--- src/rtl/cache_mem_arbiter_if.sv ---
`default_nettype none
// ============================================================================
// Module  : cache_mem_arbiter_if
// Brief   : ICache / DCache refill and memory-port signal bundle.
// Rev     : 1.0
// ============================================================================
interface cache_mem_arbiter_if #(
  parameter int ADDR_WIDTH = 32,
  parameter int LINE_WIDTH = 128
);
  logic                  icReqValid;
  logic [ADDR_WIDTH-1:0] icReqAddr;
  logic                  icReqReady;
  logic                  icResultValid;
  logic [LINE_WIDTH-1:0] icResultData;

  logic                  dcReqValid;
  logic                  dcReqWE;
  logic [ADDR_WIDTH-1:0] dcReqAddr;
  logic [LINE_WIDTH-1:0] dcReqData;
  logic                  dcReqReady;
  logic                  dcResultValid;
  logic [LINE_WIDTH-1:0] dcResultData;

  logic                  resultError;

  logic                  memReqValid;
  logic                  memReqWE;
  logic [ADDR_WIDTH-1:0] memReqAddr;
  logic [LINE_WIDTH-1:0] memReqData;
  logic                  memReqAck;
  logic                  memResultValid;
  logic [LINE_WIDTH-1:0] memResultData;

  // Arbiter side.
  modport slave (
    input  icReqValid, icReqAddr,
    input  dcReqValid, dcReqWE, dcReqAddr, dcReqData,
    input  memReqAck, memResultValid, memResultData,
    output icReqReady, icResultValid, icResultData,
    output dcReqReady, dcResultValid, dcResultData,
    output resultError,
    output memReqValid, memReqWE, memReqAddr, memReqData
  );

  // Requester / memory side.
  modport master (
    output icReqValid, icReqAddr,
    output dcReqValid, dcReqWE, dcReqAddr, dcReqData,
    output memReqAck, memResultValid, memResultData,
    input  icReqReady, icResultValid, icResultData,
    input  dcReqReady, dcResultValid, dcResultData,
    input  resultError,
    input  memReqValid, memReqWE, memReqAddr, memReqData
  );
endinterface
`default_nettype wire

--- src/rtl/cache_mem_arbiter.sv ---
`default_nettype none
// ============================================================================
// Module  : cache_mem_arbiter
// Brief   : Round-robin single-outstanding arbiter of ICache/DCache refills
//           onto one line-wide memory port, with a WAIT watchdog.
// Rev     : 1.0
// ============================================================================
module cache_mem_arbiter #(
  parameter int ADDR_WIDTH     = 32,
  parameter int LINE_WIDTH     = 128,
  parameter int TIMEOUT_CYCLES = 64
) (
  input logic                clk,
  input logic                rstOut,
  cache_mem_arbiter_if.slave bus
);
  localparam int OFFSET_BITS = $clog2(LINE_WIDTH / 8);
  localparam logic [ADDR_WIDTH-1:0] ALIGN_MASK =
    {{(ADDR_WIDTH - OFFSET_BITS){1'b1}}, {OFFSET_BITS{1'b0}}};
  localparam logic [7:0] TIMEOUT_LAST = 8'(TIMEOUT_CYCLES - 1);

  typedef enum logic [1:0] {
    S_IDLE  = 2'd0,
    S_ISSUE = 2'd1,
    S_WAIT  = 2'd2,
    S_RESP  = 2'd3
  } state_t;

  state_t                state_q, state_d;
  logic                  lastGrant_q, lastGrant_d;  // 1 = DCache
  logic                  owner_q, owner_d;          // 1 = DCache
  logic                  we_q, we_d;
  logic                  err_q, err_d;
  logic [7:0]            cnt_q, cnt_d;
  logic [ADDR_WIDTH-1:0] addr_q, addr_d;
  logic [LINE_WIDTH-1:0] wdata_q, wdata_d;
  logic [LINE_WIDTH-1:0] rdata_q, rdata_d;

  logic idle;
  logic icWins;
  logic dcWins;

  // On a tie the requester that was not granted last time wins.
  assign idle   = (state_q == S_IDLE);
  assign icWins = bus.icReqValid && (!bus.dcReqValid || lastGrant_q);
  assign dcWins = bus.dcReqValid && (!bus.icReqValid || !lastGrant_q);

  assign bus.icReqReady    = idle && (!bus.dcReqValid || lastGrant_q);
  assign bus.dcReqReady    = idle && (!bus.icReqValid || !lastGrant_q);

  assign bus.memReqValid   = (state_q == S_ISSUE);
  assign bus.memReqWE      = (state_q == S_ISSUE) && we_q;
  assign bus.memReqAddr    = addr_q;
  assign bus.memReqData    = wdata_q;

  assign bus.icResultValid = (state_q == S_RESP) && !owner_q;
  assign bus.dcResultValid = (state_q == S_RESP) && owner_q;
  assign bus.resultError   = (state_q == S_RESP) && err_q;
  assign bus.icResultData  = owner_q ? '0 : rdata_q;
  assign bus.dcResultData  = owner_q ? rdata_q : '0;

  always_comb begin
    state_d     = state_q;
    lastGrant_d = lastGrant_q;
    owner_d     = owner_q;
    we_d        = we_q;
    err_d       = err_q;
    cnt_d       = cnt_q;
    addr_d      = addr_q;
    wdata_d     = wdata_q;
    rdata_d     = rdata_q;

    case (state_q)
      S_IDLE: begin
        if (icWins || dcWins) begin
          owner_d     = dcWins;
          lastGrant_d = dcWins;
          we_d        = dcWins && bus.dcReqWE;
          addr_d      = (dcWins ? bus.dcReqAddr : bus.icReqAddr) & ALIGN_MASK;
          wdata_d     = (dcWins && bus.dcReqWE) ? bus.dcReqData : '0;
          err_d       = 1'b0;
          state_d     = S_ISSUE;
        end
      end

      S_ISSUE: begin
        if (bus.memReqAck) begin
          if (we_q) begin
            rdata_d = '0;
            state_d = S_RESP;
          end else if (bus.memResultValid) begin
            rdata_d = bus.memResultData;
            state_d = S_RESP;
          end else begin
            cnt_d   = 8'd0;
            state_d = S_WAIT;
          end
        end
      end

      S_WAIT: begin
        if (bus.memResultValid) begin
          rdata_d = bus.memResultData;
          state_d = S_RESP;
        end else if (cnt_q == TIMEOUT_LAST) begin
          rdata_d = '0;
          err_d   = 1'b1;
          state_d = S_RESP;
        end else begin
          cnt_d = cnt_q + 8'd1;
        end
      end

      S_RESP: begin
        state_d = S_IDLE;
      end

      default: begin
        state_d = S_IDLE;
      end
    endcase
  end

  always_ff @(posedge clk or negedge rstOut) begin
    if (!rstOut) begin
      state_q     <= S_IDLE;
      lastGrant_q <= 1'b0;
      owner_q     <= 1'b0;
      we_q        <= 1'b0;
      err_q       <= 1'b0;
      cnt_q       <= 8'd0;
      addr_q      <= '0;
      wdata_q     <= '0;
      rdata_q     <= '0;
    end else begin
      state_q     <= state_d;
      lastGrant_q <= lastGrant_d;
      owner_q     <= owner_d;
      we_q        <= we_d;
      err_q       <= err_d;
      cnt_q       <= cnt_d;
      addr_q      <= addr_d;
      wdata_q     <= wdata_d;
      rdata_q     <= rdata_d;
    end
  end
endmodule
`default_nettype wire
--- src/flat_wrapper.sv ---
// flat-port wrapper written by rule: the top's interface ports become plain ports
module cache_mem_arbiter_flat 
#(
  parameter int ADDR_WIDTH     = 32,
  parameter int LINE_WIDTH     = 128,
  parameter int TIMEOUT_CYCLES = 64
)
  (clk, rstOut, bus_icReqValid, bus_icReqAddr, bus_dcReqValid, bus_dcReqWE, bus_dcReqAddr, bus_dcReqData, bus_memReqAck, bus_memResultValid, bus_memResultData, bus_icReqReady, bus_icResultValid, bus_icResultData, bus_dcReqReady, bus_dcResultValid, bus_dcResultData, bus_resultError, bus_memReqValid, bus_memReqWE, bus_memReqAddr, bus_memReqData);
  cache_mem_arbiter_if #(.ADDR_WIDTH(ADDR_WIDTH), .LINE_WIDTH(LINE_WIDTH)) bus_i ();
  input logic clk;
  input logic rstOut;
  input wire logic [$bits(bus_i.icReqValid)-1:0] bus_icReqValid;
  input wire logic [$bits(bus_i.icReqAddr)-1:0] bus_icReqAddr;
  input wire logic [$bits(bus_i.dcReqValid)-1:0] bus_dcReqValid;
  input wire logic [$bits(bus_i.dcReqWE)-1:0] bus_dcReqWE;
  input wire logic [$bits(bus_i.dcReqAddr)-1:0] bus_dcReqAddr;
  input wire logic [$bits(bus_i.dcReqData)-1:0] bus_dcReqData;
  input wire logic [$bits(bus_i.memReqAck)-1:0] bus_memReqAck;
  input wire logic [$bits(bus_i.memResultValid)-1:0] bus_memResultValid;
  input wire logic [$bits(bus_i.memResultData)-1:0] bus_memResultData;
  output wire logic [$bits(bus_i.icReqReady)-1:0] bus_icReqReady;
  output wire logic [$bits(bus_i.icResultValid)-1:0] bus_icResultValid;
  output wire logic [$bits(bus_i.icResultData)-1:0] bus_icResultData;
  output wire logic [$bits(bus_i.dcReqReady)-1:0] bus_dcReqReady;
  output wire logic [$bits(bus_i.dcResultValid)-1:0] bus_dcResultValid;
  output wire logic [$bits(bus_i.dcResultData)-1:0] bus_dcResultData;
  output wire logic [$bits(bus_i.resultError)-1:0] bus_resultError;
  output wire logic [$bits(bus_i.memReqValid)-1:0] bus_memReqValid;
  output wire logic [$bits(bus_i.memReqWE)-1:0] bus_memReqWE;
  output wire logic [$bits(bus_i.memReqAddr)-1:0] bus_memReqAddr;
  output wire logic [$bits(bus_i.memReqData)-1:0] bus_memReqData;
  assign bus_i.icReqValid = bus_icReqValid;
  assign bus_i.icReqAddr = bus_icReqAddr;
  assign bus_i.dcReqValid = bus_dcReqValid;
  assign bus_i.dcReqWE = bus_dcReqWE;
  assign bus_i.dcReqAddr = bus_dcReqAddr;
  assign bus_i.dcReqData = bus_dcReqData;
  assign bus_i.memReqAck = bus_memReqAck;
  assign bus_i.memResultValid = bus_memResultValid;
  assign bus_i.memResultData = bus_memResultData;
  assign bus_icReqReady = bus_i.icReqReady;
  assign bus_icResultValid = bus_i.icResultValid;
  assign bus_icResultData = bus_i.icResultData;
  assign bus_dcReqReady = bus_i.dcReqReady;
  assign bus_dcResultValid = bus_i.dcResultValid;
  assign bus_dcResultData = bus_i.dcResultData;
  assign bus_resultError = bus_i.resultError;
  assign bus_memReqValid = bus_i.memReqValid;
  assign bus_memReqWE = bus_i.memReqWE;
  assign bus_memReqAddr = bus_i.memReqAddr;
  assign bus_memReqData = bus_i.memReqData;
  cache_mem_arbiter #(.ADDR_WIDTH(ADDR_WIDTH), .LINE_WIDTH(LINE_WIDTH), .TIMEOUT_CYCLES(TIMEOUT_CYCLES)) u_core (.clk(clk), .rstOut(rstOut), .bus(bus_i));
endmodule
--- config.mk ---
export PLATFORM = ihp-sg13g2
export DESIGN_NAME = cache_mem_arbiter_flat
export DESIGN_NICKNAME = d
export VERILOG_FILES = /design/src/rtl/cache_mem_arbiter_if.sv /design/src/rtl/cache_mem_arbiter.sv /design/src/flat_wrapper.sv
export SDC_FILE = /design/constraint.sdc
export NUM_CORES = 1
export LEC_CHECK = 0
export BUFFER_PORTS_ARGS = -buffer_cell sg13g2_buf_2
export CAP_MARGIN = 20
export CORE_UTILIZATION = 52
export DETAILED_ROUTE_END_ITERATION = 6
export PLACE_DENSITY = 0.87
export REMOVE_ABC_BUFFERS = 1
export SYNTH_ARGS = -nofsm -noshare
export SYNTH_HDL_FRONTEND = slang
export SYNTH_SLANG_ARGS = --single-unit
--- constraint.sdc ---
create_clock -name clk -period 3.2 [get_ports clk]
set_input_delay 0.64 -clock clk [delete_from_list [all_inputs] [get_ports clk]]
set_output_delay 0.64 -clock clk [all_outputs]
set_load 0.005 [all_outputs]
==> metrics.log, run 1 <==
INFO  metric outcome = finished, final reports clean
INFO  metric drt-pass1-iter-count = 5
INFO  metric synth_top_cells_by_area = sg13g2_dfrbpq_1 55%, sg13g2_nor2_1 7.3%, sg13g2_a21o_1 6.4%
INFO  metric clock_latency = 0.30 ns
INFO  metric criticalPathCategory = reg2out
INFO  metric fanout_violations = 0
INFO  metric grt_setup_unrepaired = no
INFO  metric cts_resized = 0
INFO  metric cts_root_buf = sg13g2_buf_8
INFO  metric p_leak = 1250 nW
INFO  metric cts_max_level = 3
INFO  metric worst-r2r-setup-slack = 1.39 ns
INFO  metric mean_instance_size_in_the_synthesized_netlist = between 15 and 20 um^2
INFO  metric fp.coreArea = approximately 0.050 mm^2
INFO  metric synth.top_cell.area_share = 0.553
INFO  metric post_synthesis_cell_count = around 1500
INFO  metric drive_above_1_share = 0.339
INFO  metric power_density = ~460 mW/mm^2
INFO  metric relSlewSlack = 0.843
INFO  metric fillerInstances = 2143
INFO  metric grt_antenna_before_repair = 1
INFO  metric count_of_antenna_diodes_in_the_layout = 0
INFO  metric route.final.wire_length = roughly 81 mm
INFO  metric place.port_buffers = 737
INFO  metric final_max_slew_viol_count = 0
INFO  metric dpl_cell_area = ~0.033 mm^2
INFO  metric worst_hold_path_type = reg2reg
INFO  metric holdCritStartpoint = u_core.bus.memReqAddr[6]
INFO  metric cts_num_sinks = 297
INFO  metric worstMarginPinSlew = ~0.4 ns
INFO  metric cts_tree = built
INFO  metric final_setup_viols = 0
INFO  metric num-nets-final = between 2000 and 3000
INFO  metric critPathMaxFanout = 8
INFO  metric drc = 0
INFO  metric viasPerCell = a little over 6
INFO  metric flow.area_growth_from_synthesis = 32.2%
INFO  metric r2r-start = u_core.state_q[1]
INFO  metric io_pins = 750
INFO  metric clock_tree.buffer_depth = 3
INFO  metric finalHoldWorstSlack = roughly 0.32 ns
INFO  metric die_w = between 200 and 300 um
INFO  metric finalClockSkew = 0.00933 ns
INFO  metric finish.cell_count_without_fillers = about 2400
INFO  metric synth_warnings = 1
INFO  metric detail-route-antenna-nets = 0
INFO  metric final_min_period_over_clock_period = 0.758
INFO  metric yosysSeqAreaShare = 0.553
INFO  metric num_vias = around 14000
INFO  metric max_freq = ~0.41 GHz
INFO  metric initial_core_util = 0.526
INFO  metric post_synth_num_cell_types = 27
INFO  metric fp.dieArea = 0.0675 mm^2
INFO  metric peakVddDrop = 0.00598 V
INFO  metric grtUsageTotal = 0.151
INFO  metric synth_top_cell_by_area = sg13g2_dfrbpq_1
INFO  metric drt_first_iter_violations = between 1000 and 1500
INFO  metric crit_start = u_core.lastGrant_q
INFO  metric postCtsSetupBuffers = 0
INFO  metric total_cts_buffers = 47
INFO  metric cap_viol_max_count = 0
INFO  metric grt_start_max_net_pins = 9
INFO  metric place.gp.congestion = 0.690
INFO  metric finalCriticalPeriod = 2.42 ns
INFO  metric routed_wire_length_per_instance = 34.4 um
INFO  metric dp_slack = 0.999 ns
INFO  metric std_cell_rows = just under 60
INFO  metric layout_setup_ws = 0.775 ns
INFO  metric hold_viol = 0
INFO  metric category_of_the_worst_setup_path_launch_point = flop
INFO  metric cts.clk_slew.worst_paths = 0.03 ns
INFO  metric tapcell.inserted = 0
INFO  metric dp_cells = 2305
INFO  metric grt_first_pass_wirelength = ~120 mm
INFO  metric grt_overflow = 0
INFO  metric ys_seq_elements = 297
INFO  metric postCtsHoldBufs = 0
INFO  metric required = 2.56 ns
INFO  metric placed_wire_length_estimate = 64.4 mm
INFO  metric fin_tns_setup = 0 ns
INFO  metric synth.cell_area = 0.0263 mm^2
INFO  metric first_global_vias = 14202
INFO  metric postSynth.topFlopCell = sg13g2_dfrbpq_1
INFO  metric die_h = 260 um
INFO  metric post_route_standard_cell_area_excluding_fillers = about 0.035 mm^2
INFO  metric cp-end-kind = output port
INFO  metric critPathArrivalTime = 1.78 ns
[power by group]
part	internal, mW	switching, mW
Sequential	7.14	0.449
Combinational	2.25	2.94
Clock	2.06	1.08
[cells in the mapped netlist (all sizes together), types with 5 or more instances]
cell type / n
dfrbpq: 297
nor2: 265
and2: 137
inv: 137
buf: 136
a21o: 133
nand4: 132
o21ai: 132
mux2: 60
a21oi: 8
nor2b: 6
nand2b: 5
nand3: 5
nor3: 5
[registers in the layout, summed over array words and instances, names as in the netlist]
| signal | flops |
|---|---|
| u_core.bus.memReqAddr | 28 |
| u_core.we_q | 1 |
| u_core.rdata_q | 128 |
| u_core.cnt_q | 8 |
| u_core.err_q | 1 |
| u_core.state_q | 2 |
| u_core.lastGrant_q | 1 |
| u_core.bus.memReqData | 128 |
[worst max-delay path, cell delays in order, from the launching register on]
cell and delay, ns:
sg13g2_dfrbpq_1 0.26, sg13g2_buf_1 0.21, sg13g2_buf_1 0.19, sg13g2_buf_1 0.19, sg13g2_buf_1 0.24, sg13g2_buf_1 0.21
sg13g2_nor2_1 0.09, sg13g2_buf_2 0.09
[path summary, 6_finish.rpt]
| kind | depth (start not counted) | to |
|---|---|---|
| worst max register to register | 8 | u_core.rdata_q[16] |
| worst max-delay path | 7 | bus_icResultData[64] |
| worst min register to register | 1 | u_core.bus.memReqAddr[6] |
| max in group asynchronous | 5 | u_core.bus.memReqData[36] |
| min in group asynchronous | 1 | u_core.bus.memReqData[15] |
| worst min-delay path | 1 | u_core.bus.memReqAddr[6] |
[cell usage in the layout, fill, tap and decap left out]
cell type	instances
sg13g2_tielo	4
sg13g2_nand2b_1	5
sg13g2_buf_16	41
sg13g2_and4_1	1
sg13g2_nor3_2	1
sg13g2_nor3_1	4
sg13g2_mux2_1	60
sg13g2_a21o_1	133
sg13g2_and2_1	137
sg13g2_buf_1	217
sg13g2_or2_1	4
sg13g2_inv_1	138
sg13g2_nand2_1	4
sg13g2_nor4_1	2
sg13g2_nand3_1	5
sg13g2_a22oi_1	4
sg13g2_dfrbpq_1	297
sg13g2_a21oi_1	8
sg13g2_nor2b_1	4
sg13g2_nor2_1	265
sg13g2_buf_2	746
sg13g2_buf_8	9
sg13g2_nor2b_2	2
sg13g2_nand4_1	132
sg13g2_or3_1	1
sg13g2_o21ai_1	132
[cells by family (layout without fill, tap and decap cells)]
group | Yosys count | in the layout | synth area share
AOI/OAI and AO/OA | 277 | 277 | 0.114
buffers and inverters | 273 | 1151 | 0.103
and+or+nand+nor | 567 | 567 | 0.187
DFF | 297 | 297 | 0.553
other | 1 | 4 | 0.000276
muxes | 60 | 60 | 0.0414
[stage by stage]
stage,utilization,power [mW]
3_3_place_gp,0.654,12.3
2_1_floorplan,-,9.89
5_1_grt,0.695,16.5
6_report,0.695,15.9
4_1_cts,0.695,15.8
3_5_place_dp,0.654,12.6
[cell type report]
| cell class | instances | area (um^2) | area share |
|---|---|---|---|
| clock buffer | 50 | 2070 | 0.0596 |
| sequential | 297 | 14500 | 0.419 |
| timing repair buffer | 963 | 8340 | 0.240 |
| tie | 4 | 29.0 | 0.000835 |
| inverter | 137 | 746 | 0.0215 |
| multi-input combinational | 904 | 9010 | 0.259 |
| clock inverter | 1 | 5.44 | 0.000157 |
[layer usage]
metal	up-vias	global-route usage	wire length, um
Metal5	-	0	25
Metal1	6899	-	-
Metal2	6869	0.351	37400
Metal4	4	0.00382	4140
Metal3	692	0.257	39500
No activity file was read; power rests on OpenSTA's default activity.
==> inputs of run 2 (changes only) <==
Settings changed: CORE_UTILIZATION 52 to 44, PLACE_DENSITY 0.87 to 0.78.
Clock period 3.2 ns to 2.1 ns, I/O delays scaled along.
==> run 2 against run 1 <==
  * Combinational power up 55%
  * Sequential share of layout area fell by 0.62 points
  * Highest routed layer unchanged
  * Sequential cell count unchanged
  * Register-to-register slack got worse by 1.2 ns
  * Largest power group unchanged
  * Routed wire length decreased by 1.9%
==> metrics.log, run 2 (synthesis gave the netlist of run 1 again) <==
INFO  metric postCtsHoldBufs = 0 (unchanged)
INFO  metric power.net_switching = 6.69 mW (+50%)
INFO  metric route.final.wire_length = 79.5 mm (-1.9%)
INFO  metric critPathMaxStageDelay = 0.29 ns (+0.03 ns)
INFO  metric peakVddDrop = 0.00696 V (+16%)
INFO  metric final_setup_viols = 0 (unchanged)
INFO  metric layout.cells.most_common = sg13g2_buf_2
INFO  metric drive_above_1_share = 0.340 (+0.00126)
INFO  metric die_w = 279 um (+7.5%)
INFO  metric count_of_antenna_diodes_in_the_layout = 0 (unchanged)
INFO  metric hold_viol = 0 (unchanged)
INFO  metric fp.coreArea = 0.0590 mm^2 (+18%)
INFO  metric place.port_buffers = 737 (unchanged)
INFO  metric clock_tree.buffer_depth = 3 (unchanged)
INFO  metric cts.clk_slew.worst_paths = 0.02 ns (about the same)
INFO  metric grtUsageTotal = 0.126 (-0.0248)
INFO  metric fanout_violations = 0 (unchanged)
INFO  metric tapcell.inserted = 0 (unchanged)
INFO  metric finalHoldWorstSlack = 0.283 ns (-0.0347 ns)
INFO  metric detail-route-antenna-nets = 0 (unchanged)
INFO  metric cpMostUsedCell = sg13g2_buf_1
INFO  metric std_cell_rows = 64 (+8.5%)
INFO  metric clkPwrFrac = 0.197 (about the same)
INFO  metric p_leak = 1740 nW (+40%)
INFO  metric critPathArrivalTime = 1.51 ns (-0.27 ns)
INFO  metric cts_max_level = 3 (unchanged)
INFO  metric fp.dieArea = 0.0781 mm^2 (+16%)
INFO  metric grt_overflow = 0 (unchanged)
INFO  metric cap_viol_max_count = 0 (unchanged)
INFO  metric max_freq = 0.517 GHz
INFO  metric cts_tree = built
INFO  metric placed_wire_length_estimate = 67.0 mm (+4.0%)
INFO  metric relSlewSlack = 0.847 (+0.00368)
INFO  metric postCtsSetupBuffers = 0 (unchanged)
INFO  metric cts_num_sinks = 297 (unchanged)
INFO  metric criticalPathCategory = reg2out
INFO  metric power_density = 690 mW/mm^2 (+51%)
INFO  metric grt_setup_unrepaired = no
INFO  metric clock_latency = 0.30 ns (about the same)
INFO  metric outcome = finished, final reports clean
INFO  metric drt_first_iter_violations = 848 (-17%)
INFO  metric finalCriticalPeriod = 1.93 ns
INFO  metric num_vias = 13826 (-4.4%)
INFO  metric grt_start_max_net_pins = 10 (+1)
INFO  metric final_max_slew_viol_count = 0 (unchanged)
INFO  metric drc = 0 (unchanged)
INFO  metric critPathMaxFanout = 8 (unchanged)
INFO  metric num-nets-final = 2731 (+1.9%)
INFO  metric flow.area_growth_from_synthesis = 34.2%
INFO  metric post_route_standard_cell_area_excluding_fillers = 0.0353 mm^2 (+1.5%)
INFO  metric reg2reg_depth = 9 (+1)
INFO  metric pwr-share-comb = 0.331 (+0.005)
INFO  metric finalClockSkew = 0.0113 ns (+0.00194 ns)
INFO  metric worst_hold_path_type = in2reg
INFO  metric first_global_vias = 14340 (+0.97%)
INFO  metric final_min_period_over_clock_period = 0.921
INFO  metric routed_wire_length_per_instance = 33.1 um (-4.0%)
INFO  metric layout_setup_ws = 0.165 ns (-0.610 ns)
INFO  metric dp_slack = 0.230 ns (-0.769 ns)
INFO  metric grt_antenna_before_repair = 0 (-1)
INFO  metric initial_core_util = 0.446 (-0.0802)
INFO  metric cts_root_buf = sg13g2_buf_8
INFO  metric grt_first_pass_wirelength = 112 mm (-4.5%)
INFO  metric die_h = 279 um (+7.5%)
INFO  metric critical_path.cell_chain = inv_1 -> buf_1 -> buf_1 -> buf_1 -> nor2_1 -> buf_2
INFO  metric io_pins = 750 (unchanged)
INFO  metric worst_hold_path.num_cells = 3 (+2)
INFO  metric final_cell_mix = 756 x sg13g2_buf_2, 297 x sg13g2_dfrbpq_1, 265 x sg13g2_nor2_1
INFO  metric dpl_cell_area = 0.0332 mm^2 (+1.6%)
INFO  metric seqPwrFrac = 0.472 (-0.005)
INFO  metric drt-pass1-iter-count = 5 (unchanged)
INFO  metric cts_resized = 0 (unchanged)
INFO  metric category_of_the_worst_setup_path_launch_point = flop
INFO  metric required = 1.68 ns (-0.88 ns)
INFO  metric p_sw_frac = 0.275 (-0.00595)
INFO  metric place.gp.congestion = 0.694 (+0.61%)
INFO  metric timing.critical_path.slowest_stage_cell = sg13g2_buf_1
INFO  metric viasPerCell = 5.75 (-6.4%)
INFO  metric cp-end-kind = output port
INFO  metric worst-r2r-setup-slack = 0.19 ns (-1.20 ns)
INFO  metric worstMarginPinSlew = 0.384 ns (-0.00923 ns)
INFO  metric total_cts_buffers = 47 (unchanged)
INFO  metric internal_power = 17.6 mW (+54%)
[run 2: cell count changes in the layout (fill, tap and decap cells not counted)]
cell,previous run,this run
sg13g2_buf_1,217,247
sg13g2_buf_2,746,756
sg13g2_buf_8,9,17
sg13g2_buf_4,0,2
[run 2: per-stage QoR]
step | instances | TNS [ns] | utilization | total power [mW]
after floorplan | 1342 | -710.36 | - | 15.0
after global placement | 2351 | 0 | 0.562 | 19.2
after detailed placement | 2354 | 0 | 0.563 | 19.4
after CTS | 2405 | 0 | 0.598 | 24.3
after global routing | 2406 | 0 | 0.598 | 25.4
final | 2406 | 0 | 0.598 | 24.3
[run 2: power by group through the flow]
stage | clock network [mW] | logic (mW) | registers, mW
6_report | 4.80 | 8.05 | 11.5
5_1_grt | 5.02 | 8.74 | 11.6
4_1_cts | 4.82 | 7.98 | 11.5
3_5_place_dp | 0 | 7.92 | 11.5
3_3_place_gp | 0 | 7.72 | 11.5
2_1_floorplan | 0 | 3.49 | 11.6
[run 2: layer usage]
metal / track usage / up-vias / share of wire / wire length (um)
Metal5: 0 / - / 0.00029 / 23
Metal4: 0.00210 / 4 / 0.023 / 1800
Metal3: 0.231 / 327 / 0.52 / 41200
Metal2: 0.273 / 6492 / 0.46 / 36500
Metal1: - / 7003 / - / -
[run 2: path summary, 6_finish.rpt]
check,startpoint,endpoint
worst max-delay path,u_core.lastGrant_q,bus_dcResultData[98]
worst min-delay path,bus_memResultData[31],u_core.rdata_q[31]
worst max register to register,u_core.state_q[1],u_core.rdata_q[119]
worst min register to register,u_core.bus.memReqAddr[28],u_core.bus.memReqAddr[28]
max in group asynchronous,rstOut,u_core.bus.memReqData[101]
min in group asynchronous,rstOut,u_core.bus.memReqAddr[19]
[run 2: final cells by class]
cell class / instances / area, um^2
Multi-Input combinational cell: 904 / 9010
Sequential cell: 297 / 14500
Clock buffer: 50 / 2070
Inverter: 137 / 746
Clock inverter: 1 / 5.44
Fill cell: 3032 / 23700
Timing Repair Buffer: 1013 / 8870
Tie cell: 4 / 29.0
[run 2: worst max-delay path, delay by kind of cell (launching register included)]
family                 cells  cell delay, ns
buffers and inverters      5            0.95
flip-flops                 1            0.19
AND/OR/NAND/NOR            1            0.08
==> inputs of run 3 (changes only) <==
Settings changed: CORE_UTILIZATION 44 to 49, HOLD_SLACK_MARGIN from default to 0.1, PLACE_DENSITY 0.78 to 0.82.
Clock period 2.1 ns to 1.91 ns, I/O delays scaled along.
==> run 3 against run 2 <==
  * Total power increased by 10%
  * Die area down 9.0%
  * Critical endpoint is now bus_icResultData[107]
  * Largest power group unchanged
  * Final area hardly changed
  * Largest cell class unchanged
  * Clock skew rose by 0.0013 ns
  * Sequential cell count did not move
  * Highest routed layer unchanged
  * Critical path type unchanged
==> metrics.log, run 3 (synthesis gave the netlist of run 1 again) <==
INFO  metric drt_first_iter_violations = 985 (+16%)
INFO  metric routed_wire_length_per_instance = 33.8 um (+2.4%)
INFO  metric post_route_standard_cell_area_excluding_fillers = 0.0353 mm^2 (about the same)
INFO  metric pwr-share-comb = 0.333 (+0.002)
INFO  metric final_setup_viols = 0 (unchanged)
INFO  metric first_global_vias = 14088 (-1.8%)
INFO  metric power_density = 762 mW/mm^2 (+11%)
INFO  metric internal_power = 19.4 mW (+10%)
INFO  metric critPathArrivalTime = 1.39 ns (-0.12 ns)
INFO  metric worst_hold_path_type = in2reg
INFO  metric detail-route-antenna-nets = 0 (unchanged)
INFO  metric dpl_cell_area = 0.0332 mm^2 (about the same)
INFO  metric dr_wl_metal4 = 2.26 mm (+26%)
INFO  metric post-layout-total-power = 26.9 mW (+10%)
INFO  metric finalClockSkew = 0.0126 ns (+0.00134 ns)
INFO  metric cts_num_sinks = 297 (unchanged)
INFO  metric clkPwrFrac = 0.196 (about the same)
INFO  metric criticalPathCategory = reg2out
INFO  metric cts_tree = built
INFO  metric clock_latency = 0.30 ns (about the same)
INFO  metric io_pins = 750 (unchanged)
INFO  metric route.final.wire_length = 81.1 mm (+2.0%)
INFO  metric drc = 0 (unchanged)
INFO  metric metal3RoutedLength = 40.7 mm (-1.1%)
INFO  metric num_vias = 14116 (+2.1%)
INFO  metric hold_viol = 0 (unchanged)
INFO  metric grt_setup_unrepaired = no
INFO  metric fin_tns_setup = 0 ns (unchanged)
INFO  metric grt_overflow = 0 (unchanged)
INFO  metric final_max_slew_viol_count = 0 (unchanged)
INFO  metric viasPerCell = 5.89 (+2.5%)
INFO  metric gr-usage-metal3 = 0.252 (+0.0215)
INFO  metric area.sequential = 0.0145 mm^2 (unchanged)
INFO  metric drive_above_1_share = 0.346 (+0.00545)
INFO  metric critPathMaxFanout = 8 (unchanged)
INFO  metric category_of_the_worst_setup_path_launch_point = flop
INFO  metric power.net_switching = 7.47 mW (+12%)
INFO  metric seqPwrFrac = 0.471 (about the same)
INFO  metric fp.coreArea = 0.0525 mm^2 (-11%)
INFO  metric count_of_antenna_diodes_in_the_layout = 0 (unchanged)
INFO  metric grt_antenna_before_repair = 0 (unchanged)
INFO  metric num-nets-final = 2722 (-0.33%)
INFO  metric cpMostUsedCell = sg13g2_buf_2
INFO  metric fanout_violations = 0 (unchanged)
INFO  metric initial_core_util = 0.501 (+0.0553)
INFO  metric worstMarginPinSlew = 0.400 ns (+0.0154 ns)
INFO  metric critical_path.cell_chain = buf_2 -> buf_1 -> buf_2 -> buf_1 -> nor2_1 -> buf_2
INFO  metric cts_max_level = 3 (unchanged)
INFO  metric cts_root_buf = sg13g2_buf_8
INFO  metric grt_start_max_net_pins = 9 (-1)
INFO  metric p_leak = 1360 nW (-22%)
INFO  metric total_cts_buffers = 47 (unchanged)
INFO  metric p_sw_frac = 0.278 (+0.00297)
INFO  metric std_cell_rows = 60 (-6.3%)
INFO  metric flow.area_growth_from_synthesis = 34.2% (about the same)
INFO  metric placed_wire_length_estimate = 66.7 mm (-0.40%)
INFO  metric final_min_period_over_clock_period = 0.925
INFO  metric top_usage_layer = Metal2
INFO  metric die_w = 267 um (-4.6%)
INFO  metric grt_first_pass_wirelength = 116 mm (+3.5%)
INFO  metric cp-end-kind = output port
INFO  metric outcome = finished, final reports clean
INFO  metric final_cell_mix = 763 x sg13g2_buf_2, 297 x sg13g2_dfrbpq_1, 265 x sg13g2_nor2_1
INFO  metric required = 1.53 ns (-0.15 ns)
INFO  metric grtUsageTotal = 0.143 (+0.0167)
INFO  metric fp.dieArea = 0.0711 mm^2 (-9.0%)
INFO  metric layout.cells.most_common = sg13g2_buf_2
INFO  metric die_h = 267 um (-4.6%)
INFO  metric cts.clk_slew.worst_paths = 0.03 ns (about the same)
INFO  metric relSlewSlack = 0.841 (-0.00614)
INFO  metric critPathMaxStageDelay = 0.22 ns (-0.07 ns)
INFO  metric multi_input_comb_area = 0.00901 mm^2 (unchanged)
INFO  metric clock_tree.buffer_depth = 3 (unchanged)
INFO  metric cap_viol_max_count = 0 (unchanged)
INFO  metric tapcell.inserted = 0 (unchanged)
INFO  metric fillerInstances = 2462 (-19%)
INFO  metric max_freq = 0.566 GHz
INFO  metric detail_route.wirelength.metal2 = 38.1 mm (+4.3%)
INFO  metric dp_slack = 0.286 ns (+0.0564 ns)
INFO  metric timing.critical_path.slowest_stage_cell = sg13g2_dfrbpq_1
INFO  metric grt.metal4_usage = 0.00198 (-0.000120)
INFO  metric finalCriticalPeriod = 1.77 ns
INFO  metric layout_setup_ws = 0.142 ns (-0.0226 ns)
INFO  metric place.gp.congestion = 0.687 (-1.1%)
INFO  metric drt-pass1-iter-count = 5 (unchanged)
INFO  metric worst_path_top_cell_family_by_delay = buffers and inverters
INFO  metric peakVddDrop = 0.0200 V (+190%)
INFO  metric place.port_buffers = 737 (unchanged)
INFO  metric grt_util_metal2 = 0.322 (+0.0488)
INFO  metric cp.buffers_inverters = 5 (unchanged)
run 3: changes by cell type in the layout (fill, tap and decap cells not counted), sizes merged:
cell | before | now
buf | 1063 | 1054
run 3: worst paths after layout:
kind | start | to | slack, ns | depth (start not counted)
min in group asynchronous | rstOut | u_core.bus.memReqData[3] | 0.53 | 2
min | bus_memResultData[59] | u_core.rdata_q[59] | 0.25 | 3
max reg2reg | u_core.state_q[1] | u_core.rdata_q[75] | 0.30 | 7
max | u_core.lastGrant_q | bus_icResultData[107] | 0.14 | 6
max in group asynchronous | rstOut | u_core.rdata_q[85] | 0.90 | 4
min reg2reg | u_core.bus.memReqAddr[6] | u_core.bus.memReqAddr[6] | 0.32 | 1
run 3: area by class of cell:
type,count,share of cell area
tie,4,0.000823
clock buffer,50,0.0587
multi-input combinational,904,0.256
timing repair buffer,1004,0.251
inverter,137,0.0211
clock inverter,1,0.000154
sequential,297,0.413
run 3: per-stage QoR:
step	util	hold slack (ns)	cells
final	0.672	0.249	2397
after global routing	0.672	0.205	2397
after CTS	0.672	0.210	2397
after detailed placement	0.633	0.308	2346
after global placement	0.633	0.298	2346
after floorplan	-	0.283	1342
run 3: what timing repair did:
action	in CTS	in global routing
gates resized for setup	0	1
hold buffers	0	0
setup buffers	0	0
setup endpoints to repair	0	8
run 3: worst register-to-register path: stages (launching register included):
cell and delay, ns:
sg13g2_dfrbpq_1 0.19, sg13g2_buf_1 0.14, sg13g2_nor2b_2 0.20, sg13g2_a21o_1 0.28, sg13g2_buf_1 0.19, sg13g2_buf_1 0.19, sg13g2_nand4_1 0.17, sg13g2_o21ai_1 0.08
run 3: routing by layer:
layer,part of all wire,up-vias
Metal1,-,6968
Metal2,0.47,6744
Metal3,0.50,396
Metal4,0.028,8
Metal5,0.00028,-
run 3: power groups by stage:
stage / sequential, mW / combinational [mW] / clock, mW
after floorplan: 12.7 / 3.84 / 0
after global placement: 12.6 / 8.48 / 0
after CTS: 12.6 / 8.85 / 5.28
after global routing: 12.8 / 9.66 / 5.51
final: 12.7 / 8.95 / 5.28
after detailed placement: 12.7 / 8.73 / 0
